--- src/rtl/mealy_sequence_generator.sv ---
// Serial pattern transmitter: shifts a latched pattern out MSB first for a programmed number of
// repetitions with an idle gap between them, flagging the last bit of every repetition.
module mealy_sequence_generator #(
   parameter int PATTERN_W = 4,
   parameter int LEN_W     = 3,
   parameter int REP_W     = 8,
   parameter int GAP_W     = 4
) (
   input  logic                 i_Clk,
   input  logic                 Reset_n,
   input  logic                 i_Start,
   input  logic [PATTERN_W-1:0] i_Pattern,
   input  logic [LEN_W-1:0]     i_Len,
   input  logic [REP_W-1:0]     i_Repeat,
   input  logic [GAP_W-1:0]     i_Gap,
   input  logic                 i_Idle_Level,
   output logic                 Sequence,
   output logic                 o_Valid,
   output logic                 o_Last,
   output logic                 o_Busy,
   output logic                 o_Done,
   output logic [1:0]           o_State
);

   localparam int IDX_W = (PATTERN_W > 1) ? $clog2(PATTERN_W) : 1;

   typedef enum logic [1:0] {ST_IDLE, ST_SEND, ST_GAP, ST_DONE} state_e;

   // Handshake: i_Start is a level sampled on any rising edge while IDLE; there is no ready signal,
   // o_Busy high means a start would be ignored, and o_Done marks the single cycle before IDLE.

   state_e               state_q, state_d;
   logic [PATTERN_W-1:0] pattern_q, pattern_d;
   logic [IDX_W-1:0]     top_q, top_d;
   logic [IDX_W-1:0]     bit_q, bit_d;
   logic [REP_W-1:0]     rep_q, rep_d;
   logic [GAP_W-1:0]     gap_q, gap_d;
   logic [GAP_W-1:0]     gap_cnt_q, gap_cnt_d;
   logic                 idle_q, idle_d;
   logic                 seq_q, seq_d;
   logic                 valid_q, valid_d;
   logic                 last_q, last_d;
   logic                 busy_q, busy_d;
   logic                 done_q, done_d;

   logic [LEN_W-1:0]     eff_len;
   logic [LEN_W-1:0]     len_m1;
   logic [IDX_W-1:0]     bit_dec;

   assign eff_len = (i_Len > LEN_W'(PATTERN_W)) ? LEN_W'(PATTERN_W) : i_Len;
   assign len_m1  = eff_len - LEN_W'(1);
   assign bit_dec = bit_q - IDX_W'(1);

   always_comb begin
      state_d   = state_q;
      pattern_d = pattern_q;
      top_d     = top_q;
      bit_d     = bit_q;
      rep_d     = rep_q;
      gap_d     = gap_q;
      gap_cnt_d = gap_cnt_q;
      idle_d    = idle_q;
      seq_d     = idle_q;
      valid_d   = 1'b0;
      last_d    = 1'b0;
      busy_d    = 1'b1;
      done_d    = 1'b0;

      case (state_q)
         ST_IDLE: begin
            busy_d = 1'b0;
            if (i_Start) begin
               pattern_d = i_Pattern;
               top_d     = len_m1[IDX_W-1:0];
               rep_d     = i_Repeat;
               gap_d     = i_Gap;
               idle_d    = i_Idle_Level;
               busy_d    = 1'b1;
               seq_d     = i_Idle_Level;
               if (eff_len == '0 || i_Repeat == '0) begin
                  state_d = ST_DONE;
                  done_d  = 1'b1;
               end else begin
                  // rep_q counts repetitions still to start after the current one
                  state_d = ST_SEND;
                  bit_d   = len_m1[IDX_W-1:0];
                  seq_d   = i_Pattern[len_m1[IDX_W-1:0]];
                  valid_d = 1'b1;
                  last_d  = (len_m1 == '0);
                  rep_d   = i_Repeat - REP_W'(1);
               end
            end
         end
         ST_SEND: begin
            if (bit_q != '0) begin
               bit_d   = bit_dec;
               seq_d   = pattern_q[bit_dec];
               valid_d = 1'b1;
               last_d  = (bit_dec == '0);
            end else if (rep_q == '0) begin
               state_d = ST_DONE;
               done_d  = 1'b1;
            end else begin
               rep_d = rep_q - REP_W'(1);
               if (gap_q != '0) begin
                  state_d   = ST_GAP;
                  gap_cnt_d = gap_q - GAP_W'(1);
               end else begin
                  bit_d   = top_q;
                  seq_d   = pattern_q[top_q];
                  valid_d = 1'b1;
                  last_d  = (top_q == '0);
               end
            end
         end
         ST_GAP: begin
            if (gap_cnt_q == '0) begin
               state_d = ST_SEND;
               bit_d   = top_q;
               seq_d   = pattern_q[top_q];
               valid_d = 1'b1;
               last_d  = (top_q == '0);
            end else begin
               gap_cnt_d = gap_cnt_q - GAP_W'(1);
            end
         end
         ST_DONE: begin
            state_d = ST_IDLE;
            busy_d  = 1'b0;
         end
         default: begin
            state_d = ST_IDLE;
            busy_d  = 1'b0;
         end
      endcase
   end

   always_ff @(posedge i_Clk) begin
      if (!Reset_n) begin
         state_q   <= ST_IDLE;
         pattern_q <= '0;
         top_q     <= '0;
         bit_q     <= '0;
         rep_q     <= '0;
         gap_q     <= '0;
         gap_cnt_q <= '0;
         idle_q    <= 1'b0;
         seq_q     <= 1'b0;
         valid_q   <= 1'b0;
         last_q    <= 1'b0;
         busy_q    <= 1'b0;
         done_q    <= 1'b0;
      end else begin
         state_q   <= state_d;
         pattern_q <= pattern_d;
         top_q     <= top_d;
         bit_q     <= bit_d;
         rep_q     <= rep_d;
         gap_q     <= gap_d;
         gap_cnt_q <= gap_cnt_d;
         idle_q    <= idle_d;
         seq_q     <= seq_d;
         valid_q   <= valid_d;
         last_q    <= last_d;
         busy_q    <= busy_d;
         done_q    <= done_d;
      end
   end

   assign Sequence = seq_q;
   assign o_Valid  = valid_q;
   assign o_Last   = last_q;
   assign o_Busy   = busy_q;
   assign o_Done   = done_q;
   assign o_State  = state_q;

endmodule

--- config.mk ---
export PLATFORM = asap7
export DESIGN_NAME = mealy_sequence_generator
export DESIGN_NICKNAME = d
export VERILOG_FILES = /design/src/rtl/mealy_sequence_generator.sv
export SDC_FILE = /design/constraint.sdc
export NUM_CORES = 1
export LEC_CHECK = 0
export ABC_AREA = 1
export ABC_CLOCK_PERIOD_IN_PS = 450
export BUFFER_PORTS_ARGS = -buffer_cell BUFx2_ASAP7_75t_R
export CAP_MARGIN = 30
export CORE_UTILIZATION = 35
export CORNER = TC
export CTS_CLUSTER_SIZE = 30
export DETAILED_ROUTE_END_ITERATION = 7
export MAX_ROUTING_LAYER = M5
export PLACE_DENSITY = 0.51
export SYNTH_ARGS = -nofsm -noshare
export SYNTH_HDL_FRONTEND = slang
export SYNTH_SLANG_ARGS = --single-unit
--- constraint.sdc ---
# times in ps, capacitances in fF
create_clock -name i_Clk -period 450 [get_ports i_Clk]
set_input_delay 45 -clock i_Clk [delete_from_list [all_inputs] [get_ports i_Clk]]
set_output_delay 45 -clock i_Clk [all_outputs]
set_load 2 [all_outputs]
--- asap7_excerpts/config.mk ---
# Excerpt of asap7/config.mk
# A value set with ?= is a default, which the design's own settings replace.
export DONT_USE_CELLS          = *x1p*_ASAP7* *xp*_ASAP7*
export DONT_USE_CELLS          += SDF* ICG*
export IO_PLACER_H             ?= M4
export IO_PLACER_V             ?= M5
export PLACE_DENSITY ?= 0.60
export MIN_ROUTING_LAYER       ?= M2
export MIN_CLK_ROUTING_LAYER   ?= M4
export MAX_ROUTING_LAYER       ?= M7
--- asap7_excerpts/tech.lef ---
# Excerpt of asap7/lef/asap7_tech_1x_201209.lef
LAYER M1
  TYPE ROUTING ;
  DIRECTION VERTICAL ;
  PITCH 0.036 ;
  WIDTH 0.018 ;
END M1
LAYER M2
  TYPE ROUTING ;
  DIRECTION HORIZONTAL ;
  WIDTH 0.018 ;
  PITCH 0.045 0.036 ;
END M2
LAYER M3
  TYPE ROUTING ;
  DIRECTION VERTICAL ;
  PITCH 0.036 ;
  WIDTH 0.018 ;
END M3
LAYER M4
  TYPE ROUTING ;
  DIRECTION HORIZONTAL ;
  PITCH 0.048 ;
  WIDTH 0.024 ;
END M4
LAYER M5
  TYPE ROUTING ;
  DIRECTION VERTICAL ;
  PITCH 0.048 ;
  WIDTH 0.024 ;
END M5
LAYER M6
  TYPE ROUTING ;
  DIRECTION HORIZONTAL ;
  PITCH 0.064 ;
  WIDTH 0.032 ;
END M6
LAYER M7
  TYPE ROUTING ;
  DIRECTION VERTICAL ;
  PITCH 0.064 ;
  WIDTH 0.032 ;
  TYPE ROUTING ;
  DIRECTION VERTICAL ;
END M7
# Excerpt of asap7/lef/asap7sc7p5t_28_R_1x_220121a.lef
SITE asap7sc7p5t
  CLASS CORE ;
  SIZE 0.054 BY 0.270 ;
END asap7sc7p5t
--- asap7_excerpts/setRC.tcl ---
# Excerpt of asap7/setRC.tcl
# kohm/um and fF/um, for estimates until the routed wires are extracted.
set_layer_rc -layer M2 -resistance 4.62311E-02 -capacitance 1.84542E-01
set_layer_rc -layer M3 -resistance 3.63251E-02 -capacitance 1.53955E-01
set_layer_rc -layer M4 -resistance 2.03083E-02 -capacitance 1.89434E-01
set_layer_rc -layer M5 -resistance 1.93005E-02 -capacitance 1.71593E-01
set_layer_rc -layer M6 -resistance 1.18619E-02 -capacitance 1.76146E-01
set_layer_rc -layer M7 -resistance 1.25311E-02 -capacitance 1.47030E-01
set_wire_rc -signal -resistance 3.23151E-02 -capacitance 1.73323E-01
set_wire_rc -clock -resistance 5.13971E-02 -capacitance 1.44549E-01
--- asap7_excerpts/cells.lib ---
/* Excerpt of the cell library that the flow read, with its values unchanged. It holds, for a
   selection of cell families, the type with the most instances after synthesis (run 1). Some cells
   of the worst setup path after layout (run 1) are included. Delay tables are given for some arcs
   of that path. Further tables are examples, with their first few index points only. All files have
   the units and conditions of the first. Other cells, attributes and tables are omitted. */
/* asap7/lib/NLDM/asap7sc7p5t_INVBUF_RVT_TT_nldm_220122.lib.gz */
library (asap7sc7p5t_INVBUF_RVT_TT_nldm_211120) {
  delay_model : table_lookup;
  capacitive_load_unit (1,ff);
  leakage_power_unit : "1pW";
  time_unit : "1ps";
  voltage_unit : "1V";
  nom_temperature : 25;
  nom_voltage : 0.7;
  operating_conditions (PVT_0P7V_25C) {
    process : 1;
    temperature : 25;
    voltage : 0.7;
  }
  lu_table_template (delay_template_7x7_x1) {
    variable_1 : input_net_transition;
    variable_2 : total_output_net_capacitance;
  }
  cell (INVx1_ASAP7_75t_R) {
    area : 0.04374;
    leakage_power () {
      value : 51.1588;
    }
    pin (Y) {
      direction : output;
      function : "!A";
      max_capacitance : 46.08;
    }
    pin (A) {
      direction : input;
      capacitance : 0.619928;
      rise_capacitance : 0.619928;
      fall_capacitance : 0.619647;
    }
  }
  cell (INVx2_ASAP7_75t_R) {
    area : 0.05832;
    pin (Y) {
      direction : output;
      function : "!A";
      max_capacitance : 92.16;
      timing () {
        related_pin : "A";
        timing_sense : negative_unate;
        timing_type : combinational;
        cell_fall (delay_template_7x7_x1) {
          index_1 ("5, 10, 20, 40, 80, 160, 320");
          index_2 ("1.44, 2.88, 5.76, 11.52, 23.04, 46.08, 92.16");
          values ( \
            "5.72438, 8.12161, 12.8499, 22.1735, 40.862, 78.2716, 153.012", \
            "7.30973, 9.83937, 14.5092, 23.8839, 42.5137, 79.938, 154.639", \
            "9.59509, 12.9774, 18.1067, 27.4291, 46.1422, 83.5147, 158.124", \
            "12.5998, 17.2747, 24.2315, 34.7631, 53.3924, 90.5851, 165.239", \
            "16.4394, 22.9061, 32.6405, 46.77, 67.9027, 104.956, 179.416", \
            "21.1929, 30.1373, 43.4081, 62.7872, 91.71, 134.283, 208.809", \
            "26.7563, 38.9331, 57.5861, 84.5454, 124.127, 182.486, 267.653" \
          );
        }
      }
    }
    pin (A) {
      direction : input;
      capacitance : 1.19281;
      rise_capacitance : 1.19281;
      fall_capacitance : 1.19161;
    }
  }
}
/* asap7/lib/NLDM/asap7sc7p5t_OA_RVT_TT_nldm_211120.lib.gz */
library (asap7sc7p5t_OA_RVT_TT_nldm_211120) {
  cell (OAI21x1_ASAP7_75t_R) {
    area : 0.11664;
    leakage_power () {
      value : 140.085;
    }
    pin (Y) {
      direction : output;
      function : "(!A1 * !A2) + (!B)";
      max_capacitance : 46.08;
    }
    pin (A1) {
      direction : input;
      capacitance : 1.1124;
      rise_capacitance : 1.1124;
      fall_capacitance : 1.09705;
    }
    pin (A2) {
      direction : input;
      capacitance : 0.952497;
      rise_capacitance : 0.952497;
      fall_capacitance : 0.952422;
    }
    pin (B) {
      direction : input;
      capacitance : 1.25069;
      rise_capacitance : 1.24855;
      fall_capacitance : 1.25069;
    }
  }
}
/* asap7/lib/NLDM/asap7sc7p5t_SEQ_RVT_TT_nldm_220123.lib */
library (asap7sc7p5t_SEQ_RVT_TT_nldm_220123) {
  power_lut_template (passive_power_template_7x1) {
    variable_1 : input_transition_time;
  }
  cell (DFFHQNx1_ASAP7_75t_R) {
    area : 0.2916;
    leakage_power () {
      value : 229.737;
    }
    pin (QN) {
      direction : output;
      function : "IQN";
      max_capacitance : 46.08;
    }
    pin (CLK) {
      direction : input;
      capacitance : 0.474736;
      rise_capacitance : 0.474467;
      fall_capacitance : 0.474736;
      internal_power () {
        when : "(!D * !QN)";
        fall_power (passive_power_template_7x1) {
          index_1 ("5, 10, 20");
          values ( \
            "0.573837, 0.570405, 0.564506" \
          );
        }
      }
    }
    pin (D) {
      direction : input;
      capacitance : 0.558822;
      rise_capacitance : 0.558822;
      fall_capacitance : 0.555706;
    }
    ff (IQN,IQNN) {
      clocked_on : "CLK";
      next_state : "!D";
    }
  }
}
/* asap7/lib/NLDM/asap7sc7p5t_SIMPLE_RVT_TT_nldm_211120.lib.gz */
library (asap7sc7p5t_SIMPLE_RVT_TT_nldm_211120) {
  lu_table_template (delay_template_7x7_x1) {
    variable_1 : input_net_transition;
    variable_2 : total_output_net_capacitance;
  }
  cell (NAND2x1_ASAP7_75t_R) {
    area : 0.08748;
    leakage_power () {
      value : 91.2355;
    }
    pin (Y) {
      direction : output;
      function : "(!A) + (!B)";
      max_capacitance : 46.08;
    }
    pin (A) {
      direction : input;
      capacitance : 0.990183;
      rise_capacitance : 0.990183;
      fall_capacitance : 0.953971;
    }
    pin (B) {
      direction : input;
      capacitance : 0.990331;
      rise_capacitance : 0.988843;
      fall_capacitance : 0.990331;
    }
  }
  cell (NOR2x1_ASAP7_75t_R) {
    area : 0.08748;
    leakage_power () {
      value : 82.0628;
    }
    pin (Y) {
      direction : output;
      function : "(!A * !B)";
      max_capacitance : 46.08;
    }
    pin (A) {
      direction : input;
      capacitance : 1.00136;
      rise_capacitance : 0.963743;
      fall_capacitance : 1.00136;
    }
    pin (B) {
      direction : input;
      capacitance : 1.01718;
      rise_capacitance : 1.01718;
      fall_capacitance : 1.01471;
    }
  }
  cell (NOR2x2_ASAP7_75t_R) {
    area : 0.1458;
    pin (Y) {
      direction : output;
      function : "(!A * !B)";
      max_capacitance : 92.16;
      timing () {
        related_pin : "B";
        timing_sense : negative_unate;
        timing_type : combinational;
        cell_fall (delay_template_7x7_x1) {
          index_1 ("5, 10, 20, 40, 80, 160, 320");
          index_2 ("1.44, 2.88, 5.76, 11.52, 23.04, 46.08, 92.16");
          values ( \
            "7.57852, 10.0167, 14.8267, 24.2517, 43.0262, 80.4816, 155.398", \
            "9.17407, 11.6296, 16.5004, 25.9813, 44.7766, 82.1907, 157.094", \
            "11.8038, 14.945, 20.0166, 29.4381, 48.2054, 85.619, 160.568", \
            "15.4181, 19.7415, 26.3428, 36.6075, 55.2911, 92.6431, 167.442", \
            "20.3562, 26.1443, 35.2838, 48.8873, 69.9344, 107.437, 181.927", \
            "27.1927, 35.0518, 47.4939, 66.1956, 94.2054, 136.107, 210.979", \
            "36.7279, 47.3142, 63.9741, 89.743, 127.333, 184.934, 269.099" \
          );
        }
      }
    }
    pin (A) {
      direction : input;
      capacitance : 1.93079;
      rise_capacitance : 1.86264;
      fall_capacitance : 1.93079;
    }
    pin (B) {
      direction : input;
      capacitance : 2.05083;
      rise_capacitance : 2.05083;
      fall_capacitance : 2.04352;
    }
  }
}
# Use of the excerpt's cells after synthesis (run 1)
# lib_cell n area_um2
set synth_cell_usage {}
lappend synth_cell_usage {INVx1 39 1.706}
lappend synth_cell_usage {DFFHQNx1 32 9.331}
lappend synth_cell_usage {NAND2x1 31 2.712}
lappend synth_cell_usage {NOR2x1 29 2.537}
lappend synth_cell_usage {OAI21x1 27 3.149}
lappend synth_cell_usage {NOR2x2 8 1.166}
lappend synth_cell_usage {INVx2 6 0.350}
lappend synth_cell_usage {{types not in the excerpt (29)} 138 15.324}
lappend synth_cell_usage {{all cells} 310 36.275}

# Slew, load and delay along the final worst setup path (run 1)
# Extracted parasitics: loads include the wires, and delays are computed at the effective capacitance, not at the whole load.
dict set report layout_launch {
  path_kind {reg-to-reg}
  launch_clock_arrival_ps 50.6
}
# lib_cell arc edges input_wire_delay_ps in_slew_ps load_cap_fF arc_delay_ps out_arrival_ps
set layout_path_arcs {}
lappend layout_path_arcs {DFFHQNx1 {CLK to QN} {rise to fall} 0.0 30.5 13.13 104.8 155.4}
lappend layout_path_arcs {NAND2x2 {B to Y} {fall to rise} 0.8 104.8 2.10 30.6 186.8}
lappend layout_path_arcs {NOR2x2 {B to Y} {rise to fall} 0.2 33.7 12.39 34.7 221.6}
lappend layout_path_arcs {INVx4 {A to Y} {fall to rise} 0.4 51.2 14.93 33.5 255.5}
lappend layout_path_arcs {NAND2x2 {B to Y} {rise to fall} 0.8 46.5 1.39 13.4 269.6}
lappend layout_path_arcs {OAI21x1 {B to Y} {fall to rise} 0.1 15.4 10.66 29.3 299.1}
lappend layout_path_arcs {INVx2 {A to Y} {rise to fall} 1.2 103.1 6.92 38.5 338.8}
lappend layout_path_arcs {AO21x1 {A1 to Y} {fall to fall} 0.5 47.3 1.17 33.2 372.5}
lappend layout_path_arcs {AOI21x1 {A1 to Y} {fall to rise} 0.1 13.7 0.61 11.3 383.9}
dict set report layout_path_end {
  arrival_ps 383.9
  required_ps 489.4
  setup_slack_ps 105.5
}

==> flow_summary.yaml, run 1 <==
timing:
  timing.hold.ws_ps: 12.1
  fin_skew_ps: 4.22
  max_freq_mhz: 2900
  rsz0062_at_grt: "false"
  relSlewSlack: 0.598
  worst_pin_slew_ps: 129
  setup_viol: 0
  slew_violations: 0
  finalHoldViolCount: 0
  period_needed_ps: 345
  tns_ps: 0
  min_period_over_period: 0.766
layout:
  multi_input_area_um2: 22.9
  drive_above_1_share: 0.339
  final_cell_area_um2: 39.7
  area_delta_synth_final_pct: 9.53
  diodes: 0
  fillers: 555
  regArea_um2: 9.33
  nNetsFinal: 358
clock_tree:
  cts_htree_levels: 2
  clock_sinks: 32
  cts.clk_slew.worst_paths_ps: 32
  clock_latency_ps: 51
  ctsRootBufferMaster: "BUFx2"
  numCtsBuffers: 5
  postCtsSetupRepairBufs: 0
  ctsResizeCount: 0
  clk_path_buf_depth: 2
  hold_buffers: 0
  cts_tree: "built"
setup_path:
  crit_arrival_ps: 384
  crit_path_end: "rep_q[4]"
  crit_required_ps: 489
  path_buf_inv: 2
  critical_path_peak_fanout: 16
  crit_cells: 8
  critPathKind: "register to register"
  r2r-end: "rep_q[4]"
  rr_worst_depth: 8
  cpPeakStageDelay_ps: 105
  crit_path_end_kind: "register"
  crit_family: "flip-flops"
  cp-start-kind: "register"
  r2r_slack_ps: 105
  cp_cell_sequence: "NAND2x2 > NOR2x2 > INVx4 > NAND2x2 > OAI21x1 > INVx2 > AO21x1 > AOI21x1"
  critPathLaunch: "o_State[1]"
  reg2reg_from: "o_State[1]"
  cp_common_cell: "NAND2x2"
  critPathSlowestCell: "DFFHQNx1"
power_and_ir_drop:
  seqPwrFrac: 0.286
  switchingPower_mw: 0.315
  internal-power_mw: 0.332
  power_frac_comb: 0.639
  power_density_nw_per_um2: 16300
  swShare: 0.487
  leakage_nw: 31.1
  vdd_drop_max_mv: 5.33
  p_clk_frac: 0.075
synthesis:
  synth_top_cell_area_share: 0.257
  yosys-top-cells-count: "INVx1, DFFHQNx1, NAND2x1"
  netlist_top_cells_area: "DFFHQNx1, OAI21x1, AOI21x1"
  yosys_warnings: 1
  ys_types: 36
  syn_area_per_cell_um2: 0.117
  synth_nets: 333
  synth_flop_cell: "DFFHQNx1"
  netlist_instances: 310
  synth.cell_area_um2: 36.3
  synth.yosys.seq_area_share: 0.257
  ys_seq_elements: 32
  synth_async_sr_flop_share: 0
  synth_top_cell_by_area: "DFFHQNx1"
  yosys.cell_count.top_type: "INVx1"
hold_path:
  worstHoldPathCells: 2
  hp-class: "input port to register"
routing:
  ant_nets: 0
  wl_m4_um: 28
  drc_errors: 0
  vias_per_cell: 5.97
  drtPass1Iterations: 3
  wl_m3_um: 293
  wl_m2_um: 298
  avgRoutedWirePerCell_um: 1.56
  vias: 2448
  drt_iter0_drc: 37
  routed_wl_um: 641
floorplan:
  fp-row-count: 37
  ios: 30
  die_y_um: 12.2
  die_w_um: 12.2
  dieArea_um2: 148
  core_area_um2: 101
  initial_core_util: 0.358
grt:
  grt_max_degree: 22
  grt_pass1_wl_um: 1120
  overflow: 0
  first_global_vias: 2395
  grt.total_usage: 0.0743
flow_run:
  maxCapViolations: 0
place:
  dpl.hpwl_um: 517
  gp_congestion: 0.555
  port_buffers: 29
  place_area_um2: 39.1
run_status:
  status: "completed"
cell usage in the layout (no fill, tap or decap), types with 8 or more instances in the layout:
| cell | synthesis | routed |
|---|---|---|
| AND3x1 | 8 | 8 |
| DFFHQNx1 | 32 | 32 |
| OAI21x1 | 27 | 27 |
| BUFx2 | 7 | 36 |
| NOR2x2 | 8 | 8 |
| AOI21x1 | 24 | 24 |
| AND2x2 | 13 | 13 |
| OA21x2 | 25 | 25 |
| INVx1 | 39 | 39 |
| NOR2x1 | 29 | 29 |
| AO21x1 | 15 | 15 |
| NAND2x1 | 31 | 31 |
cells by family (layout without fill, tap and decap cells):
kind of cell,Yosys count,count (layout),share of synthesized area
AOI/OAI and AO/OA,101,101,0.308
xor gates and xnor gates,3,3,0.0137
buffers and inverters,61,87,0.111
DFF,32,32,0.257
and+or+nand+nor,113,113,0.310
per-stage QoR:
| step | util | setup WS [ps] | instances | power [mW] |
|---|---|---|---|---|
| 2_1_floorplan | - | 197 | 310 | 0.585 |
| 3_3_place_gp | 0.386 | 110 | 402 | 0.605 |
| 3_5_place_dp | 0.386 | 106 | 402 | 0.605 |
| 4_1_cts | 0.392 | 104 | 410 | 0.651 |
| 5_1_grt | 0.392 | 91.3 | 410 | 0.677 |
| 6_report | 0.392 | 105 | 410 | 0.647 |
state kept, by name, indices dropped and copies added (netlist names), 2 cells and up:
name,count
rep_q,8
bit_q,2
pattern_q,4
o_State,2
gap_cnt_q,4
gap_q,4
top_q,2
cell type report:
| type | count | share of cell area |
|---|---|---|
| Tap cell | 74 | 0.0543 |
| Clock buffer | 8 | 0.0158 |
| Inverter | 49 | 0.0628 |
| Sequential cell | 32 | 0.235 |
| Timing Repair Buffer | 30 | 0.0554 |
| Multi-Input combinational cell | 217 | 0.577 |
metal layers:
layer | global-route usage | vias up | part of all wire
M1 | - | 1052 | -
M2 | 0.143 | 1307 | 0.46
M3 | 0.105 | 68 | 0.46
M4 | 0.0128 | 21 | 0.044
M5 | 0.0185 | 0 | 0.031
M6 | - | 0 | 0
M7 | - | - | 0
power groups by stage:
stage	Clock, mW	Sequential, mW	Combinational [mW]
4_1_cts	0.0494	0.185	0.417
3_3_place_gp	0	0.190	0.415
3_5_place_dp	0	0.190	0.416
2_1_floorplan	0	0.174	0.411
6_report	0.0486	0.185	0.413
5_1_grt	0.0523	0.188	0.437
worst min-delay path by stage:
| stage | startpoint | end |
|---|---|---|
| after floorplan | i_Repeat[7] | rep_q[7] |
| after global placement | rep_q[7] | rep_q[7] |
| after detailed placement | rep_q[7] | rep_q[7] |
| after CTS | i_Gap[3] | gap_q[3] |
| after global routing | i_Gap[2] | gap_q[2] |
| final | i_Gap[3] | gap_q[3] |
Power figures use the tool's default switching activity.
==> inputs of run 2 (changes only) <==
ABC_AREA = 0   (was 1)
ABC_CLOCK_PERIOD_IN_PS = 305   (was 450)
PLACE_DENSITY = 0.53   (was 0.51)
clock period = 305 ps   (was 450 ps; I/O delays follow)
==> run 2 against run 1 <==
Sequential power grew 14%. Final area shrank 7.2%. Clock skew grew 0.99 ps. Largest power group unchanged.
==> flow_summary.yaml, run 2 <==
layout:
  final_common_cell: "BUFx2"
  nNetsFinal: 329
  final_cell_mix: "BUFx2, DFFHQNx1, INVx1"
  final_cell_area_um2: 36.9
  diodes: 0
  drive_above_1_share: 0.422
  largest_reg_flops: 8
  regMostFlops: "rep_q"
  instances_no_fill: 376
  area_delta_synth_final_pct: 14.7
  finish.utilization: 0.408
floorplan:
  ios: 30
  fp-row-count: 35
  dieArea_um2: 134
  initial_core_util: 0.356
  core_area_um2: 90.3
  die_w_um: 11.6
  die_y_um: 11.6
clock_tree:
  numCtsBuffers: 5
  cts.clk_slew.worst_paths_ps: 32
  ctsRootBufferMaster: "BUFx2"
  clock_sinks: 32
  cts_htree_levels: 2
  clock_latency_ps: 51
  clk_path_buf_depth: 2
  cts_tree: "built"
  ctsResizeCount: 0
  hold_buffers: 0
  postCtsSetupRepairBufs: 0
timing:
  relSlewSlack: 0.677
  tns_ps: 0
  rsz0062_at_grt: "false"
  period_needed_ps: 286
  max_freq_mhz: 3500
  fin_skew_ps: 5.21
  setup_slack_ps: 19.1
  finalHoldViolCount: 0
  timing.hold.ws_ps: 6.75
  worst_pin_slew_ps: 103
  min_period_over_period: 0.937
  setup_viol: 0
  slew_violations: 0
power_and_ir_drop:
  vdd_drop_max_mv: 3.00
  leakage_nw: 30.6
  power_mw: 0.657
  power_density_nw_per_um2: 17800
synthesis:
  synth_top_cell_by_area: "DFFHQNx1"
  synth.cell_area_um2: 32.2
  ys_seq_elements: 32
  yosys_warnings: 1
  netlist_top_cells_area: "DFFHQNx1, OA211x2, AO21x1"
  synth.yosys.seq_area_share: 0.290
  ys_types: 38
  synth_top_cell_area_share: 0.290
  synth_async_sr_flop_share: 0
  yosys.cell_count.top_type: "DFFHQNx1"
  yosys-top-cells-count: "DFFHQNx1, INVx1, OA211x2"
  syn_area_per_cell_um2: 0.119
  synth_nets: 293
  synth_flop_cell: "DFFHQNx1"
  netlist_instances: 270
setup_path:
  crit_family: "simple AND/OR/NAND/NOR gates"
  crit_path_end_kind: "register"
  cp_cell_sequence: "BUFx3 > OR3x1 > AND2x4 > OR3x2 > OR3x1 > AO32x1"
  crit_arrival_ps: 335
  critPathSlowestCell: "DFFHQNx1"
  cp-start-kind: "register"
  path_buf_inv: 1
  cpPeakStageDelay_ps: 68
  cp_common_cell: "OR3x1"
  crit_required_ps: 354
  critical_path_peak_fanout: 16
  critPathKind: "register to register"
place:
  pre_cts_ws_ps: 22.7
  place_inst: 369
  gp_congestion: 0.611
  port_buffers: 29
  place_area_um2: 36.2
  dpl.hpwl_um: 514
grt:
  first_global_vias: 2256
  grt_max_degree: 33
  grt.total_usage: 0.0815
  overflow: 0
  grt_pass1_wl_um: 1090
run_status:
  status: "completed"
routing:
  drtPass1Iterations: 3
  wl_m2_um: 306
  avgRoutedWirePerCell_um: 1.80
  vias_per_cell: 6.56
  vias: 2465
  wl_m3_um: 313
  wl_m4_um: 40
  ant_nets: 0
  drc_errors: 0
  routed_wl_um: 678
  drt_iter0_drc: 43
flow_run:
  maxCapViolations: 0
hold_path:
  hp-class: "input port to register"
==> run 2: cell count changes in the layout (fill, tap and decap cells not counted), moves of 9 or more <==
| cell | previous run | this run |
|---|---|---|
| OA211x2 | 4 | 26 |
| OAI21x1 | 27 | 6 |
| BUFx3 | 1 | 17 |
| NAND2x1 | 31 | 22 |
| INVx1 | 39 | 30 |
| AO21x1 | 15 | 24 |
| AOI21x1 | 24 | 5 |
| NOR2x1 | 29 | 8 |
==> run 2: kinds of logic (layout without fill, tap and decap cells) <==
group | after synthesis | count (layout) | synth area share
DFF | 32 | 32 | 0.290
AOI/OAI and AO/OA | 89 | 89 | 0.303
xor gates and xnor gates | 7 | 7 | 0.0349
and+or+nand+nor | 93 | 93 | 0.278
buffers and inverters | 49 | 85 | 0.0938
==> run 2: path summary, 6_finish.rpt <==
| path | start | endpoint | slack [ps] | depth (start not counted) |
|---|---|---|---|---|
| setup / recovery | o_State[1] | gap_cnt_q[2] | 19 | 6 |
| hold / removal | i_Gap[0] | gap_q[0] | 7 | 2 |
| setup reg to reg | o_State[1] | gap_cnt_q[2] | 19 | 6 |
| hold reg to reg | rep_q[2] | rep_q[2] | 74 | 2 |
==> run 2: final cells by class <==
type	instances	area (um2)
clock buffer	7	0.642
fill	509	53.4
inverter	32	1.46
multi-input combinational	189	19.8
sequential	32	9.33
tap	70	2.04
timing repair buffer	46	3.60
==> run 2: report_power, final <==
group          total, mW  switching [mW]  internal [mW]
combinational      0.372           0.181          0.191
sequential         0.210          0.0273          0.182
clock             0.0757          0.0420         0.0336
==> run 2: routing by layer <==
layer  part of all wire  track usage  vias to the layer above
M1                    -            -                     1024
M2                 0.45        0.148                     1305
M3                 0.46        0.123                      113
M4                0.059       0.0181                       23
M5                0.025       0.0148                        0
M6                    0            -                        0
M7                    0            -                        -
==> inputs of run 3 (changes only) <==
CORE_MARGIN = 1   (was default)
CORE_UTILIZATION = 45   (was 35)
PLACE_DENSITY = 0.65   (was 0.53)
==> run 3 against run 2 <==
Utilization increased by 11 points. Sequential share of layout area increased by 0.21 points. First-iteration DRC count grew 35%. Clock skew decreased by 0.27 ps. Non-clock buffer count is 2 lower. Maximum frequency fell by 0.36%. Flip-flop and latch count stayed put. Sequential power about the same. Critical path type unchanged. Largest cell class unchanged.
==> flow_summary.yaml, run 3 (same netlist as run 2, synthesis figures left out) <==
clock_tree:
  clock_sinks: 32
  ctsResizeCount: 0
  postCtsSetupRepairBufs: 0
  clk_path_buf_depth: 2
  hold_buffers: 0
  cts_tree: "built"
  numCtsBuffers: 5
  clock_latency_ps: 52
  cts.clk_slew.worst_paths_ps: 31
  ctsRootBufferMaster: "BUFx2"
  cts_htree_levels: 2
floorplan:
  die_w_um: 10.5
  initial_core_util: 0.456
  core_area_um2: 70.5
  die_y_um: 10.5
  fp-row-count: 31
  dieArea_um2: 109
  ios: 30
routing:
  wl_m4_um: 58
  wl_m2_um: 268
  wl_m3_um: 289
  routed_wl_um: 629
  avgRoutedWirePerCell_um: 1.71
  drc_errors: 0
  drt_iter0_drc: 58
  vias: 2510
  vias_per_cell: 6.84
  drtPass1Iterations: 4
  ant_nets: 0
timing:
  tns_ps: 0
  slew_violations: 0
  max_freq_mhz: 3490
  relSlewSlack: 0.668
  worst_pin_slew_ps: 106
  setup_viol: 0
  finalHoldViolCount: 0
  rsz0062_at_grt: "false"
  fin_skew_ps: 4.94
  period_needed_ps: 287
  min_period_over_period: 0.941
grt:
  grt.total_usage: 0.0932
  grt_max_degree: 33
  use_m2: 0.169
  grt_pass1_wl_um: 1020
  m4_usage: 0.0206
  overflow: 0
  busiest_layer: "M2"
  first_global_vias: 2278
  grtUsagem3: 0.139
layout:
  area_delta_synth_final_pct: 13.7
  drive_above_1_share: 0.420
  fillers: 396
  regMostFlops: "rep_q"
  nNetsFinal: 327
  diodes: 0
  final_cell_mix: "BUFx2, DFFHQNx1, INVx1"
  largest_reg_flops: 8
  final_common_cell: "BUFx2"
  instances_no_fill: 367
place:
  gp_congestion: 0.586
  place_inst: 359
  port_buffers: 29
  dpl.hpwl_um: 478
hold_path:
  hp-class: "input port to register"
flow_run:
  maxCapViolations: 0
power_and_ir_drop:
  vdd_drop_max_mv: 4.25
  power_mw: 0.646
  power_density_nw_per_um2: 17700
  leakage_nw: 30.5
setup_path:
  critPathKind: "register to register"
  crit_arrival_ps: 339
  crit_required_ps: 357
  cp-start-kind: "register"
  crit_path_end_kind: "register"
  critical_path_peak_fanout: 10
run_status:
  status: "completed"
run 3: worst paths after layout:
kind | start | endpoint | slack, ps | cells after the start
max | rep_q[5] | rep_q[6] | 18 | 5
min reg2reg | rep_q[2] | rep_q[2] | 74 | 2
min | i_Gap[0] | gap_q[0] | 6 | 2
max reg2reg | rep_q[5] | rep_q[6] | 18 | 5
run 3: per-stage QoR:
stage	util	area, um2	setup slack [ps]	hold WS, ps
finish	0.519	36.6	18.1	6.22
global route	0.519	36.6	14.5	2.45
detailed placement	0.510	36.0	23.5	66.4
CTS	0.519	36.6	21.8	4.09
global placement	0.510	36.0	23.7	66.3
floorplan	-	32.2	27.9	49.9
run 3: final cells by class:
type,instances,area [um2],area share
sequential,32,9.33,0.255
inverter,32,1.46,0.0399
tap,62,1.81,0.0494
multi-input combinational,189,19.8,0.542
timing repair buffer,44,3.54,0.0969
clock buffer,8,0.627,0.0171
run 3: routing by layer:
metal | vias up | share of wire
M1 | 1021 | -
M2 | 1329 | 0.43
M3 | 148 | 0.46
M4 | 12 | 0.092
M5 | 0 | 0.021
M6 | 0 | 0
M7 | - | 0
run 3: report_power, final:
part	internal (mW)	switching, mW	total, mW
clock network	0.0290	0.0415	0.0705
logic	0.188	0.178	0.366
registers	0.182	0.0275	0.210
total	0.399	0.247	0.646
run 3: worst max-delay path: stages (launching register included):
cell,delay [ps]
DFFHQNx1,70
AND5x2,46
AND4x2,49
AOI21x1,36
OA211x2,53
OA211x2,31
